**config.mk**
```make
export PLATFORM = ihp-sg13g2
export DESIGN_NAME = pixel_fetch
export DESIGN_NICKNAME = d
export VERILOG_FILES = /design/src/rtl/vga_pkg.sv /design/src/rtl/test_bars.sv /design/src/rtl/pixel_fetch.sv
export SDC_FILE = /design/constraint.sdc
export NUM_CORES = 1
export LEC_CHECK = 0
export BUFFER_PORTS_ARGS = -buffer_cell sg13g2_buf_2
export CAP_MARGIN = 20
export CORE_AREA = 20 20 132 135
export CTS_CLUSTER_SIZE = 4
export DETAILED_ROUTE_END_ITERATION = 16
export DIE_AREA = 0 0 152 155
export PLACE_DENSITY_LB_ADDON = 0.25
export SLEW_MARGIN = 10
export SYNTH_ARGS = -nofsm -noshare
export SYNTH_HDL_FRONTEND = slang
export SYNTH_HIERARCHICAL = 1
export SYNTH_SLANG_ARGS = --single-unit
```
**constraint.sdc**
```tcl
create_clock -name clk -period 1.4 [get_ports clk]
set_clock_uncertainty 0.05 [all_clocks]
set_input_delay 0.21 -clock clk [delete_from_list [all_inputs] [get_ports clk]]
set_output_delay 0.21 -clock clk [all_outputs]
set_load 0.02 [all_outputs]
```
**src/rtl/vga_pkg.sv**
```systemverilog
// Shared VGA constants, colour types and helpers.
//   H_DRAW_MIN / ACTIVE_W / ACTIVE_H : visible 640x480 window geometry
//   FB_W / FB_H / FB_AW               : 320x240 framebuffer and its address width
//   R_*/G_*/B_* bit positions         : RGB332 field layout in a framebuffer byte
//   bar_index / bar_colour            : 8-bar test pattern lookup
//   rgb332_expand                     : RGB332 byte to 12-bit colour
package vga_pkg;

    localparam int unsigned H_DRAW_MIN = 160;
    localparam int unsigned ACTIVE_W   = 640;
    localparam int unsigned ACTIVE_H   = 480;

    localparam int unsigned FB_W  = 320;
    localparam int unsigned FB_H  = 240;
    localparam int unsigned FB_AW = 18;

    localparam int unsigned R_MSB = 7;
    localparam int unsigned R_LSB = 5;
    localparam int unsigned G_MSB = 4;
    localparam int unsigned G_LSB = 2;
    localparam int unsigned B_MSB = 1;
    localparam int unsigned B_LSB = 0;

    localparam int unsigned BAR_W   = 80;
    localparam int unsigned BAR_CNT = 8;

    typedef struct packed {
        logic [3:0] r;
        logic [3:0] g;
        logic [3:0] b;
    } rgb12_t;

    // x_rel / 80 without a divider: highest bar whose left edge is at or below x
    function automatic logic [2:0] bar_index(input logic [9:0] x);
        logic [2:0] idx;
        idx = 3'd0;
        for (int i = 1; i < int'(BAR_CNT); i++) begin
            if (x >= 10'(i * int'(BAR_W))) begin
                idx = 3'(i);
            end
        end
        return idx;
    endfunction

    // White, yellow, cyan, green, magenta, red, blue, black
    function automatic rgb12_t bar_colour(input logic [2:0] idx);
        rgb12_t c;
        case (idx)
            3'd0:    c = '{r: 4'hF, g: 4'hF, b: 4'hF};
            3'd1:    c = '{r: 4'hF, g: 4'hF, b: 4'h0};
            3'd2:    c = '{r: 4'h0, g: 4'hF, b: 4'hF};
            3'd3:    c = '{r: 4'h0, g: 4'hF, b: 4'h0};
            3'd4:    c = '{r: 4'hF, g: 4'h0, b: 4'hF};
            3'd5:    c = '{r: 4'hF, g: 4'h0, b: 4'h0};
            3'd6:    c = '{r: 4'h0, g: 4'h0, b: 4'hF};
            default: c = '{r: 4'h0, g: 4'h0, b: 4'h0};
        endcase
        return c;
    endfunction

    // Replicate the top bits so full-scale 3/2-bit values map to 4'hF
    function automatic rgb12_t rgb332_expand(input logic [7:0] d);
        rgb12_t c;
        c.r = {d[R_MSB:R_LSB], d[R_MSB]};
        c.g = {d[G_MSB:G_LSB], d[G_MSB]};
        c.b = {d[B_MSB:B_LSB], d[B_MSB:B_LSB]};
        return c;
    endfunction

endpackage

```
**src/rtl/test_bars.sv**
```systemverilog
// Combinational colour-bar generator.
//   x_rel : horizontal position relative to the first active pixel
//   rgb   : 12-bit bar colour for that position
module test_bars
    import vga_pkg::*;
(
    input  logic [9:0] x_rel,
    output rgb12_t     rgb
);

    always_comb begin
        rgb = bar_colour(bar_index(x_rel));
    end

endmodule

```
**src/rtl/pixel_fetch.sv**
```systemverilog
// Two-stage pixel pipeline: framebuffer read (or test bars) to VGA colour,
// with page flipping and a completed-frame counter.
//   clk, rst                   : clock, synchronous active-high reset
//   pix_clk                    : one-clk pixel strobe; pipeline advances on it
//   pix_x, pix_y, h_sync, v_sync, draw_active, screen_end : timing inputs
//   test_en                    : show colour bars instead of framebuffer data
//   swap_req / swap_ack        : page flip request / one-clk flip pulse
//   mem_re, mem_addr, mem_rdata: framebuffer read port (data one clk after re)
//   vga_r/g/b, vga_hs, vga_vs, vga_de : aligned video outputs
//   front_page, frame_cnt      : page being scanned, completed frames
module pixel_fetch
    import vga_pkg::*;
#(
    parameter int unsigned H_DRAW_MIN = vga_pkg::H_DRAW_MIN,
    parameter int unsigned FCNT_W     = 16
) (
    input  logic              clk,
    input  logic              rst,
    input  logic              pix_clk,
    input  logic [9:0]        pix_x,
    input  logic [8:0]        pix_y,
    input  logic              h_sync,
    input  logic              v_sync,
    input  logic              draw_active,
    input  logic              screen_end,
    input  logic              test_en,
    input  logic              swap_req,
    output logic              mem_re,
    output logic [FB_AW-1:0]  mem_addr,
    input  logic [7:0]        mem_rdata,
    output logic [3:0]        vga_r,
    output logic [3:0]        vga_g,
    output logic [3:0]        vga_b,
    output logic              vga_hs,
    output logic              vga_vs,
    output logic              vga_de,
    output logic              front_page,
    output logic              swap_ack,
    output logic [FCNT_W-1:0] frame_cnt
);

    logic [9:0] x_rel;
    logic       pix_valid;

    // Stage 1 state
    logic       s1_valid;
    logic       s1_test;
    logic [9:0] s1_x_rel;
    logic       s1_hs;
    logic       s1_vs;
    logic       s1_de;

    // Read data is caught the clk after mem_re and held for the next strobe
    logic       re_d;
    logic [7:0] rdata_q;

    rgb12_t     bar_rgb;
    rgb12_t     colour_q;

    logic       unused_y_lsb;

    assign x_rel        = pix_x - 10'(H_DRAW_MIN);
    assign pix_valid    = draw_active && (x_rel < 10'(ACTIVE_W));
    assign unused_y_lsb = pix_y[0];

    test_bars u_test_bars (
        .x_rel (s1_x_rel),
        .rgb   (bar_rgb)
    );

    always_ff @(posedge clk) begin
        if (rst) begin
            mem_re     <= 1'b0;
            mem_addr   <= '0;
            s1_valid   <= 1'b0;
            s1_test    <= 1'b0;
            s1_x_rel   <= '0;
            s1_hs      <= 1'b1;
            s1_vs      <= 1'b1;
            s1_de      <= 1'b0;
            re_d       <= 1'b0;
            rdata_q    <= '0;
            colour_q   <= '0;
            vga_hs     <= 1'b1;
            vga_vs     <= 1'b1;
            vga_de     <= 1'b0;
            front_page <= 1'b0;
            swap_ack   <= 1'b0;
            frame_cnt  <= '0;
        end else begin
            mem_re   <= 1'b0;
            swap_ack <= 1'b0;
            re_d     <= mem_re;
            if (re_d) begin
                rdata_q <= mem_rdata;
            end

            if (pix_clk) begin
                // Stage 1: issue read and register position, syncs and mode
                s1_valid <= pix_valid;
                s1_test  <= test_en;
                s1_x_rel <= x_rel;
                s1_hs    <= h_sync;
                s1_vs    <= v_sync;
                s1_de    <= draw_active;
                if (pix_valid && !test_en) begin
                    mem_re   <= 1'b1;
                    mem_addr <= {front_page, pix_y[8:1], x_rel[9:1]};
                end

                // Stage 2: colour and delayed syncs leave together
                vga_hs <= s1_hs;
                vga_vs <= s1_vs;
                vga_de <= s1_de;
                if (!s1_valid) begin
                    colour_q <= '0;
                end else if (s1_test) begin
                    colour_q <= bar_rgb;
                end else begin
                    colour_q <= rgb332_expand(rdata_q);
                end

                if (screen_end) begin
                    frame_cnt <= frame_cnt + FCNT_W'(1);
                    if (swap_req) begin
                        front_page <= ~front_page;
                        swap_ack   <= 1'b1;
                    end
                end
            end
        end
    end

    assign vga_r = colour_q.r;
    assign vga_g = colour_q.g;
    assign vga_b = colour_q.b;

endmodule

```
# == Word-level counts from Yosys, hierarchy flattened ==
# Cells that the tools add are included.
# word_totals
n_memories,0
ff_bits,76
latchBits,0
elab_cells,59
mem_bits_rw,0
rom_bits,0
inputBits,36
# op_classes
eq_ne,6
shift,0
n_div,0
mux,12
addsub,2
magnitude_cmp,8
n_reduce_logical,9
mul,0
bitwise_logic,3
# op_table
operator,count
12-bit one-hot mux with 7 select lines,1
10-bit by 9-bit >= comparator with 1-bit output (second input constant),3
12-bit two-way mux,2
10-bit by 8-bit >= comparator with 1-bit output (second input constant),2
16-bit by 1-bit adder with 16-bit output (second input constant),1
3-bit two-way mux,4
10-bit >= comparator (second input constant),1
10-bit by 7-bit >= comparator with 1-bit output (second input constant),1
10-bit less-than comparator (second input constant),1
10-bit by 8-bit subtractor with 10-bit output (second input constant),1
3-bit equality test (second input constant),3
3-bit by 2-bit equality test with 1-bit output (second input constant),2
2-bit two-way mux,2
2-bit AND reduction,2
3-bit by 1-bit equality test with 1-bit output (second input constant),1
3-bit zero test,1
1-bit two-way mux,3
1-bit inverter,3
3-bit AND reduction,1
3-bit OR reduction,1
1-bit logical AND,2
2-bit OR reduction,1
1-bit zero test,1

# == Longest topological paths before layout ==
# Gate-level depths: netlist of run 1.
# depth
depth_word,12
mapped_depth,8
ltp_nobuf,7

# == Modules after synthesis ==
# Netlist of run 1, hierarchy kept.
# by_module_without_submodules
mod,cells_each,instances,seq_area_each_um2,area_per_inst_um2
pixel_fetch,354,1,3723.1,6447.9
test_bars,30,1,0.0,264.9

# == Worst setup path before layout of run 1 ==
# No wires, ideal clock.
# synth_timing
kind,register to register
startpoint,register s1_x_rel[8]
endpoint,register colour_q (netlist bit vga_r[3])
arrival_ns,0.897
path_slack_ns,0.330
required_time_ns,1.228
setup_ns,0.122
stages_incl_launch_ff,8
period_less_slack_ns,1.070
path_cell_list,dfrbpq_1 nand2b_1 a21o_1 a221oi_1 buf_1 a21o_1 a22oi_1 nor2_1
# synth_rtl
item,line_no,rtl
start: declaration,pixel_fetch.sv:48,logic [9:0] s1_x_rel;
start signal: assignment,pixel_fetch.sv:102,s1_x_rel <= x_rel;
end signal: assignment,pixel_fetch.sv:118,colour_q <= bar_rgb;
end signal: assignment,pixel_fetch.sv:120,colour_q <= rgb332_expand(rdata_q);
end: declaration,pixel_fetch.sv:58,rgb12_t colour_q;

# == Final worst setup path of run 1 ==
# layout_timing
startpoint,input port test_en
endpoint,register mem_addr[15]
# layout_between
elab_chain_cells,3
# layout_rtl
item,line_no,rtl
start: declaration,pixel_fetch.sv:26,"input logic test_en,"
1-bit zero test,pixel_fetch.sv:106,if (pix_valid && !test_en) begin
1-bit logical AND,pixel_fetch.sv:106,
2-bit AND reduction (no line),n/a,
end signal: assignment,pixel_fetch.sv:108,"mem_addr <= {front_page, pix_y[8:1], x_rel[9:1]};"
end: declaration,pixel_fetch.sv:29,"output logic [FB_AW-1:0] mem_addr,"
# No other way between the ends.
# A chain may end at the register's enable or synchronous reset.

==> results of run 1 <==
-- worst max-delay path, stage by stage --
cell and delay, ps:
dlygate4sd3_1 360, buf_2 80, nand3b_1 120, a221oi_1 130, buf_1 170, buf_2 160, nand2b_1 110, a21oi_1 90
-- cell type report --
cell class / instances / area (sq um)
multi-input cells: 255 / 2550
fillers: 597 / 3820
tie cells: 72 / 523
inverters: 7 / 38.1
clock inverters: 8 / 43.5
clock buffers: 17 / 392
repair buffers: 140 / 1370
flip-flops and latches: 72 / 3530
-- power breakdown --
part | switching [mW] | total [mW] | internal (mW)
Combinational | 0.158 | 0.306 | 0.147
Sequential | 0.0247 | 2.85 | 2.83
Clock | 0.545 | 1.42 | 0.877
Total | 0.728 | 4.58 | 3.85
-- worst min-delay path by stage --
stage	start	end	cells after the start
final	mem_rdata[5]	rdata_q[5]	3
after global routing	mem_rdata[5]	rdata_q[5]	3
after CTS	mem_rdata[6]	rdata_q[6]	3
after detailed placement	mem_re	re_d	1
after global placement	mem_re	re_d	1
after floorplan	s1_valid	s1_valid	2
-- state kept, by name, indices dropped and copies added, names as in the netlist --
register    cells
s1_test         1
front_page      1
vga_vs          1
vga_de          1
s1_hs           1
mem_re          1
s1_vs           1
vga_b           4
vga_r           4
s1_x_rel        6
frame_cnt      16
vga_hs          1
re_d            1
rdata_q         8
mem_addr       18
s1_valid        1
s1_de           1
vga_g           4
swap_ack        1
-- per-layer routing --
metal   part of all wire [%]  vias to the layer above  GRT usage [%]
Metal1                     -                     1607              -
Metal2                    57                     1259           19.7
Metal3                    41                       39           10.6
Metal4                   1.4                        0              0
Metal5                     0                        -              0
==> impl_results.md, run 1 <==
- Gpl congestion: 0.536
- Chip height: 155 um
- Initial antenna violation count: 0
- CTS tree: built
- Max Clk Rate: 0.792 GHz
- Starting density of the core: 52.4%
- Post-route minimum period: 1260 ps
- Final Core Density: 68.9%
- Most frequent cells in the layout: 90 x buf_2, 72 x dfrbpq_1, 72 x tiehi
- Worst Path Max Fanout: 8
- Hold/Removal Path Class: in -> reg
- Clock transition at path regs: 30 ps
- Total power: 4.58 mW
- Die X: 152 um
- R2R cell count: 6
- Metal3 WL post-DR: 4.99 mm
- Post-route Metal2 wirelength: 6.92 mm
- Max-slew violations: 0
- Commonest non-fill, non-tap cell in the layout: buf_2
- Port Buffers: 85
- Vias in the first global route: 3011
- Hold_buf cts: 16
- Final instance area: 0.00844 sq mm
- Result of the run: complete, but fails checks
- YS warnings: 4
- GRT Total Usage: 7.28%
- Final Cycle Share: 90.2%
- # clock sinks: 72
- CP Launch Type: input pin
- ANT cells: 0
- Critical path type: in -> reg
- Maximum vdd drop: 5450 uV
- CTS Buf Count: 17
- Vias: 2905
- Largest net degree at the start of global routing: 17
- Synthesized cell area: 0.00642 sq mm
- Drt wl/cell: 21.1 um
- Final TNS setup: 0 ps
- Crit path from: test_en
- Worst Hold Slack: 8.88 ps
- Hpwl dp: 9.38 mm
- Post-CTS setup buffer count: 0
- RSZ-0062 raised after global routing: false
- Tap Cells: 0
- Std-Cell Rows: 29
- RR Startpoint: s1_x_rel[8]
- Endpoints failing setup: 0
- Arrival time worst endpoint: 1420 ps
- Fin nets: 601
- Fin cells: 571
- Total die area: 0.0236 sq mm
- Total gr overflow: 0
- Area Growth Syn to Fin: 31.4%
- CP Capture Type: flip-flop
- Leakage: 288 nW
- Violated checks: fanout limit
- Bufs on Longest Clock Path: 2
- CP Capture Point: mem_addr[15]
- Metal4 routed WL: 166 um
- Post-CTS sizing: 0
- Number of remaining DRC errors: 0
- Slew headroom: 87.8%
- Initial DRT Pass Iterations: 4
- Worst-skew pair later-pin latency: 330 ps
- Final Hold Fails: 0
- Initial DRC Count: 99
- Post-Syn Instances: 368
- Cell Area, Placed: 0.00766 sq mm
- Root Driver: buf_4
- RR Endpoint: vga_r[3]
- Final Worst Setup Slack: 137 ps
- Required @ worst endpoint: 1550 ps
- IO Pins: 88
- Worst slack, placed: 64.9 ps
- Max-fanout violation count: 1
- Dpl cells: 525
- CTS H-tree depth: 4
- Worst-Margin Slew: 306 ps
- Register-to-register setup slack: 180 ps
- Fraction of layout cells with a size suffix above 1: 22.2%
- Max_cap viols: 0
- Via density: 5.09
- Detail Route Antenna Nets: 0
- Final wirelength: 12.1 mm
- First-pass GRT wire length: 19.3 mm
- Core ar.: 0.0123 sq mm
- Pwr dens: 542 mW/mm^2
- Syn_area_per_cell: 17.5 sq um
Power figures use the tool's default switching activity.
==> run 2, diff against run 1 <==
--- a/config.mk
+++ b/config.mk
@@ -7,10 +7,12 @@
 export LEC_CHECK = 0
 export BUFFER_PORTS_ARGS = -buffer_cell sg13g2_buf_2
 export CAP_MARGIN = 20
-export CORE_AREA = 20 20 132 135
+export CELL_PAD_IN_SITES_DETAIL_PLACEMENT = 1
+export CELL_PAD_IN_SITES_GLOBAL_PLACEMENT = 1
+export CORE_AREA = 20 20 145 148
 export CTS_CLUSTER_SIZE = 4
 export DETAILED_ROUTE_END_ITERATION = 16
-export DIE_AREA = 0 0 152 155
+export DIE_AREA = 0 0 165 168
 export PLACE_DENSITY_LB_ADDON = 0.25
 export SLEW_MARGIN = 10
 export SYNTH_ARGS = -nofsm -noshare
==> impl_results.md, run 2 (synthesis gave the netlist of run 1 again) <==
- Max_cap viols: 0 (unchanged)
- Initial antenna violation count: 0 (unchanged)
- Worst Path Buf+Inv: 0 (was 4)
- Worst path most repeated cell: a21o_1 (was buf_2)
- GRT Total Usage: 6.57% (was 7.28%)
- Hold/Removal Path Class: in -> reg (unchanged)
- Pwr dens: 548 mW/mm^2 (was 542 mW/mm^2)
- Metal3 WL post-DR: 5.03 mm (was 4.99 mm)
- Fin nets: 600 (was 601)
- Final TNS setup: 0 ps (unchanged)
- Leakage: 436 nW (was 288 nW)
- First-pass GRT wire length: 20.6 mm (was 19.3 mm)
- Worst-skew pair later-pin latency: 330 ps (about the same)
- Via density: 5.05 (was 5.09)
- Chip height: 168 um (was 155 um)
- Area Growth Syn to Fin: 30.8% (was 31.4%)
- CTS Buf Count: 17 (unchanged)
- Final Cycle Share: 88.7% (was 90.2%)
- GRT busiest layer: Metal2 (unchanged)
- Die X: 165 um (was 152 um)
- Drt wl/cell: 22.6 um (was 21.1 um)
- Slew headroom: 86.9% (was 87.8%)
- RSZ-0062 raised after global routing: false (unchanged)
- Fraction of layout cells with a size suffix above 1: 22.3% (was 22.2%)
- Largest net degree at the start of global routing: 17 (unchanged)
- Flip-flop and latch area: 0.00353 sq mm (unchanged)
- CP Launch Type: flip-flop (was input pin)
- Most frequent cells in the layout: 90 x buf_2, 72 x dfrbpq_1, 72 x tiehi (unchanged)
- GR Layer Usage Metal4: 0% (unchanged)
- # clock sinks: 72 (unchanged)
- Total gr overflow: 0 (unchanged)
- Commonest non-fill, non-tap cell in the layout: buf_2 (unchanged)
- Initial DRT Pass Iterations: 4 (unchanged)
- Starting density of the core: 41.3% (was 52.4%)
- Tap Cells: 0 (unchanged)
- Largest register FFs: 18 (unchanged)
- Metal3 Track Usage GR: 9.31% (was 10.6%)
- CP top delay family: compound AO/OA/AOI/OAI gates (was buffers and inverters)
- CTS tree: built (unchanged)
- Final wirelength: 12.9 mm (was 12.1 mm)
- CTS H-tree depth: 4 (unchanged)
- Result of the run: complete, but fails checks (unchanged)
- Vias in the first global route: 3174 (was 3011)
- Worst-Margin Slew: 329 ps (was 306 ps)
- Top Registers: mem_addr: 18 flops, frame_cnt: 16 flops, rdata_q: 8 flops (unchanged)
- Arrival time worst endpoint: 1410 ps (was 1420 ps)
- Initial DRC Count: 96 (was 99)
- Maximum single-stage delay on the critical path: 290 ps (was 360 ps)
- Post-route minimum period: 1240 ps (was 1260 ps)
- Worst Path Max Fanout: 8 (unchanged)
- Maximum vdd drop: 7960 uV (was 5450 uV)
- Root Driver: buf_4 (unchanged)
- Endpoints failing setup: 0 (unchanged)
- Violated checks: fanout limit (unchanged)
- Required @ worst endpoint: 1560 ps (was 1550 ps)
- Slowest cell on crit path: a221oi_1 (was dlygate4sd3_1)
- Std-Cell Rows: 33 (was 29)
- Final Hold Fails: 0 (unchanged)
- Metal2 GRT Util: 17.8% (was 19.7%)
- IO Pins: 88 (unchanged)
- Metal4 routed WL: 124 um (was 166 um)
- Detail Route Antenna Nets: 0 (unchanged)
- Max-slew violations: 0 (unchanged)
- Critical path type: reg -> reg (was in -> reg)
- ANT cells: 0 (unchanged)
- Total die area: 0.0277 sq mm (was 0.0236 sq mm)
- Area occupied by multi-input gates: 0.00255 sq mm (unchanged)
- Post-route Metal2 wirelength: 7.73 mm (was 6.92 mm)
- Hpwl dp: 10.1 mm (was 9.38 mm)
- Number of remaining DRC errors: 0 (unchanged)
- Fill count: 1067 (was 597)
- Cells along the critical path: nand2b_1, a21o_1, a221oi_1, a21o_1, a22oi_1, nor2_1 (was dlygate4sd3_1, buf_2, nand3b_1, a221oi_1, buf_1, buf_2, nand2b_1, a21oi_1)
- Port Buffers: 85 (unchanged)
- Bufs on Longest Clock Path: 2 (unchanged)
- Largest reg by FF count: mem_addr (unchanged)
- Max Clk Rate: 0.805 GHz (was 0.792 GHz)
- Post-CTS setup buffer count: 0 (unchanged)
- Vias: 2880 (was 2905)
- CP Capture Type: flip-flop (unchanged)
- Max-fanout violation count: 1 (unchanged)
- Core ar.: 0.0156 sq mm (was 0.0123 sq mm)
- Gpl congestion: 0.520 (was 0.536)
- Clock transition at path regs: 30 ps (about the same)
- Total power: 4.60 mW (was 4.58 mW)
-- run 2: cell types whose count changed in the layout (fill, tap and decap cells not counted), sizes merged --
cell / before / now
buf: 136 / 139
dlygate4sd3: 21 / 17
-- run 2: final timing paths --
kind	to	from	slack (ps)	cells after the start
setup / recovery	vga_r[0]	s1_x_rel[5]	160	6
hold / removal	rdata_q[5]	mem_rdata[5]	10	3
setup reg to reg	vga_r[0]	s1_x_rel[5]	160	6
hold reg to reg	re_d	mem_re	220	1
-- run 2: report_power, final --
| part | switching, mW | internal [mW] |
|---|---|---|
| sequential | 0.0252 | 2.83 |
| clock | 0.572 | 0.878 |
| combinational | 0.158 | 0.142 |
-- run 2: tightest hold or removal path, stage by stage --
cell and delay, ps:
buf_2 60, nand2_1 30, a21oi_1 50
-- run 2: timing repair --
action,4_1_cts,5_1_grt
resized for setup,0,0
endpoints found under the setup margin,0,0
hold endpoints to repair,14,3
hold buffers,14,3
-- run 2: stage by stage --
stage | util (%) | hold slack (ps) | instances | area, sq um | setup WS, ps
2_1_floorplan | - | 227 | 439 | 6940 | 330
3_3_place_gp | 49.4 | 223 | 528 | 7690 | 97.6
3_5_place_dp | 49.4 | 222 | 528 | 7690 | 56.4
4_1_cts | 53.6 | 0.915 | 567 | 8350 | 156
5_1_grt | 54.0 | 0.451 | 570 | 8400 | 47.3
6_report | 54.0 | 10.1 | 570 | 8400 | 158
-- run 2: routing by layer --
layer / part of all wire, % / up-vias
Metal5: 0 / -
Metal4: 0.96 / 0
Metal3: 39 / 20
Metal2: 60 / 1252
Metal1: - / 1608
-- run 2: area by class of cell --
| class | instances | area share (%) |
|---|---|---|
| inverters | 7 | 0.454 |
| clock buffers | 17 | 4.67 |
| flip-flops and latches | 72 | 42.0 |
| tie cells | 72 | 6.22 |
| multi-input cells | 255 | 30.4 |
| repair buffers | 139 | 15.8 |
| clock inverters | 8 | 0.518 |
==> run 3, diff against run 2 <==
--- a/config.mk
+++ b/config.mk
@@ -9,10 +9,11 @@
 export CAP_MARGIN = 20
 export CELL_PAD_IN_SITES_DETAIL_PLACEMENT = 1
 export CELL_PAD_IN_SITES_GLOBAL_PLACEMENT = 1
-export CORE_AREA = 20 20 145 148
+export CORE_AREA = 20 20 144 147
+export CTS_BUF_LIST = sg13g2_buf_2
 export CTS_CLUSTER_SIZE = 4
 export DETAILED_ROUTE_END_ITERATION = 16
-export DIE_AREA = 0 0 165 168
+export DIE_AREA = 0 0 164 167
 export PLACE_DENSITY_LB_ADDON = 0.25
 export SLEW_MARGIN = 10
 export SYNTH_ARGS = -nofsm -noshare
==> impl_results.md, run 3 (synthesis gave the netlist of run 1 again) <==
- Result of the run: complete, but fails checks (unchanged)
- Violated checks: fanout limit (unchanged)
- CP Launch Type: input pin (was flip-flop)
- Clock transition at path regs: 60 ps (was 30 ps)
- Vias: 2896 (was 2880)
- Stages on worst setup path: 8 (was 6)
- Maximum vdd drop: 12900 uV (was 7960 uV)
- Final instance area: 0.00825 sq mm (was 0.00840 sq mm)
- Arrival time worst endpoint: 1430 ps (was 1410 ps)
- Vias in the first global route: 3149 (was 3174)
- Top Registers: mem_addr: 18 flops, frame_cnt: 16 flops, rdata_q: 8 flops (unchanged)
- Required @ worst endpoint: 1560 ps (about the same)
- # clock sinks: 72 (unchanged)
- Leakage: 407 nW (was 436 nW)
- GRT Total Usage: 6.59% (was 6.57%)
- Chip height: 167 um (was 168 um)
- Post-route minimum period: 1270 ps (was 1240 ps)
- Dpl cells: 527 (was 528)
- Total power: 3.87 mW (was 4.60 mW)
- Std-Cell Rows: 32 (was 33)
- Largest reg by FF count: mem_addr (unchanged)
- Worst Path Max Fanout: 8 (unchanged)
- CTS tree: built (unchanged)
- Max-fanout violation count: 1 (unchanged)
- Slew headroom: 90.8% (was 86.9%)
- Hold/Removal Path Class: in -> reg (unchanged)
- Final Cycle Share: 90.6% (was 88.7%)
- Final TNS setup: 0 ps (unchanged)
- Final Worst Setup Slack: 131 ps (was 158 ps)
- Post-route Metal2 wirelength: 8.10 mm (was 7.73 mm)
- ANT cells: 0 (unchanged)
- Gpl congestion: 0.506 (was 0.520)
- Fin nets: 605 (was 600)
- Via density: 5.04 (was 5.05)
- Max-slew violations: 0 (unchanged)
- Max_cap viols: 0 (unchanged)
- Worst Path Buf+Inv: 4 (was 0)
- Maximum single-stage delay on the critical path: 360 ps (was 290 ps)
- Starting density of the core: 42.9% (was 41.3%)
- CP Capture Type: flip-flop (unchanged)
- Initial DRC Count: 124 (was 96)
- Final wirelength: 13.1 mm (was 12.9 mm)
- Most frequent cells in the layout: 106 x buf_2, 72 x dfrbpq_1, 72 x tiehi (was 90 x buf_2, 72 x dfrbpq_1, 72 x tiehi)
- Flip-flop and latch area: 0.00353 sq mm (unchanged)
- Hold Crit Depth: 3 (unchanged)
- Total gr overflow: 0 (unchanged)
- Fin cells: 575 (was 570)
- Largest net degree at the start of global routing: 17 (unchanged)
- Worst slack, placed: 55.9 ps (was 56.4 ps)
- Endpoints failing setup: 0 (unchanged)
- Max Clk Rate: 0.788 GHz (was 0.805 GHz)
- Fill count: 1024 (was 1067)
- Metal3 WL post-DR: 4.88 mm (was 5.03 mm)
- Metal4 routed WL: 93 um (was 124 um)
- Tap Cells: 0 (unchanged)
- CTS H-tree depth: 4 (unchanged)
- Worst-skew pair later-pin latency: 330 ps (about the same)
- IO Pins: 88 (unchanged)
- Port Buffers: 85 (unchanged)
- Area occupied by multi-input gates: 0.00255 sq mm (unchanged)
- First-pass GRT wire length: 20.5 mm (was 20.6 mm)
- Hpwl dp: 10.2 mm (was 10.1 mm)
- Cell Area, Placed: 0.00768 sq mm (was 0.00769 sq mm)
- Initial DRT Pass Iterations: 4 (unchanged)
- CTS Buf Count: 17 (unchanged)
- Cells along the critical path: dlygate4sd3_1, buf_2, nand3b_1, a221oi_1, buf_1, buf_1, nand2_1, a21oi_2 (was nand2b_1, a21o_1, a221oi_1, a21o_1, a22oi_1, nor2_1)
- Worst-Margin Slew: 232 ps (was 329 ps)
- Worst path most repeated cell: buf_1 (was a21o_1)
- Die X: 164 um (was 165 um)
- Commonest non-fill, non-tap cell in the layout: buf_2 (unchanged)
- Number of remaining DRC errors: 0 (unchanged)
- Detail Route Antenna Nets: 0 (unchanged)
- RSZ-0062 raised after global routing: false (unchanged)
- Slowest cell on crit path: dlygate4sd3_1 (was a221oi_1)
- Root Driver: buf_2 (was buf_4)
- R2R cell count: 8 (was 6)
- Bufs on Longest Clock Path: 2 (unchanged)
- Fraction of layout cells with a size suffix above 1: 21.9% (was 22.3%)
- Largest register FFs: 18 (unchanged)
- Core ar.: 0.0150 sq mm (was 0.0156 sq mm)
- Critical path type: in -> reg (was reg -> reg)
- Pwr dens: 470 mW/mm^2 (was 548 mW/mm^2)
- Final Hold Fails: 0 (unchanged)
- Drt wl/cell: 22.7 um (was 22.6 um)
- Uppermost layer routed: Metal4 (unchanged)
- Initial antenna violation count: 0 (unchanged)
- Total die area: 0.0274 sq mm (was 0.0277 sq mm)
- Area Growth Syn to Fin: 28.4% (was 30.8%)
- CP top delay family: buffers and inverters (was compound AO/OA/AOI/OAI gates)
-- run 3: routing by layer --
metal / vias to the layer above / GRT usage (%)
Metal5: - / 0
Metal2: 1267 / 18.2
Metal4: 0 / 0
Metal3: 20 / 9.14
Metal1: 1609 / -
-- run 3: power by group --
part | total [mW] | internal, mW | switching (mW)
Combinational | 0.316 | 0.151 | 0.165
Sequential | 2.83 | 2.80 | 0.0238
Clock | 0.731 | 0.253 | 0.478
Total | 3.87 | 3.21 | 0.666
-- run 3: area by class of cell --
type,instances,share of cell area (%)
Multi-Input combinational cell,255,30.9
Timing Repair Buffer,144,17.2
Inverter,7,0.462
Sequential cell,72,42.8
Clock inverter,8,0.528
Tie cell,72,6.33
Clock buffer,17,1.87
-- run 3: path summary, 6_finish.rpt --
kind | slack (ps) | start | to
min reg2reg | 230 | mem_re | re_d
max reg2reg | 170 | s1_x_rel[8] | vga_b[3]
max | 130 | test_en | mem_addr[13]
min | 50 | screen_end | swap_ack
-- run 3: what timing repair did --
| item | CTS | global route |
|---|---|---|
| hold buffers | 11 | 12 |
| hold endpoints to repair | 11 | 13 |
| setup buffers | 0 | 0 |
| resized for setup | 0 | 0 |
-- run 3: tightest hold or removal path, stage by stage --
cell,delay (ps)
buf_2,80
nand3_1,70
nor2_1,40
-- run 3: per-stage QoR --
| step | hold WS [ps] | util (%) |
|---|---|---|
| after floorplan | 227 | - |
| after global placement | 226 | 51.2 |
| after detailed placement | 219 | 51.2 |
| after CTS | 0.269 | 53.8 |
| after global routing | 13.5 | 55.1 |
| final | 45.2 | 55.1 |
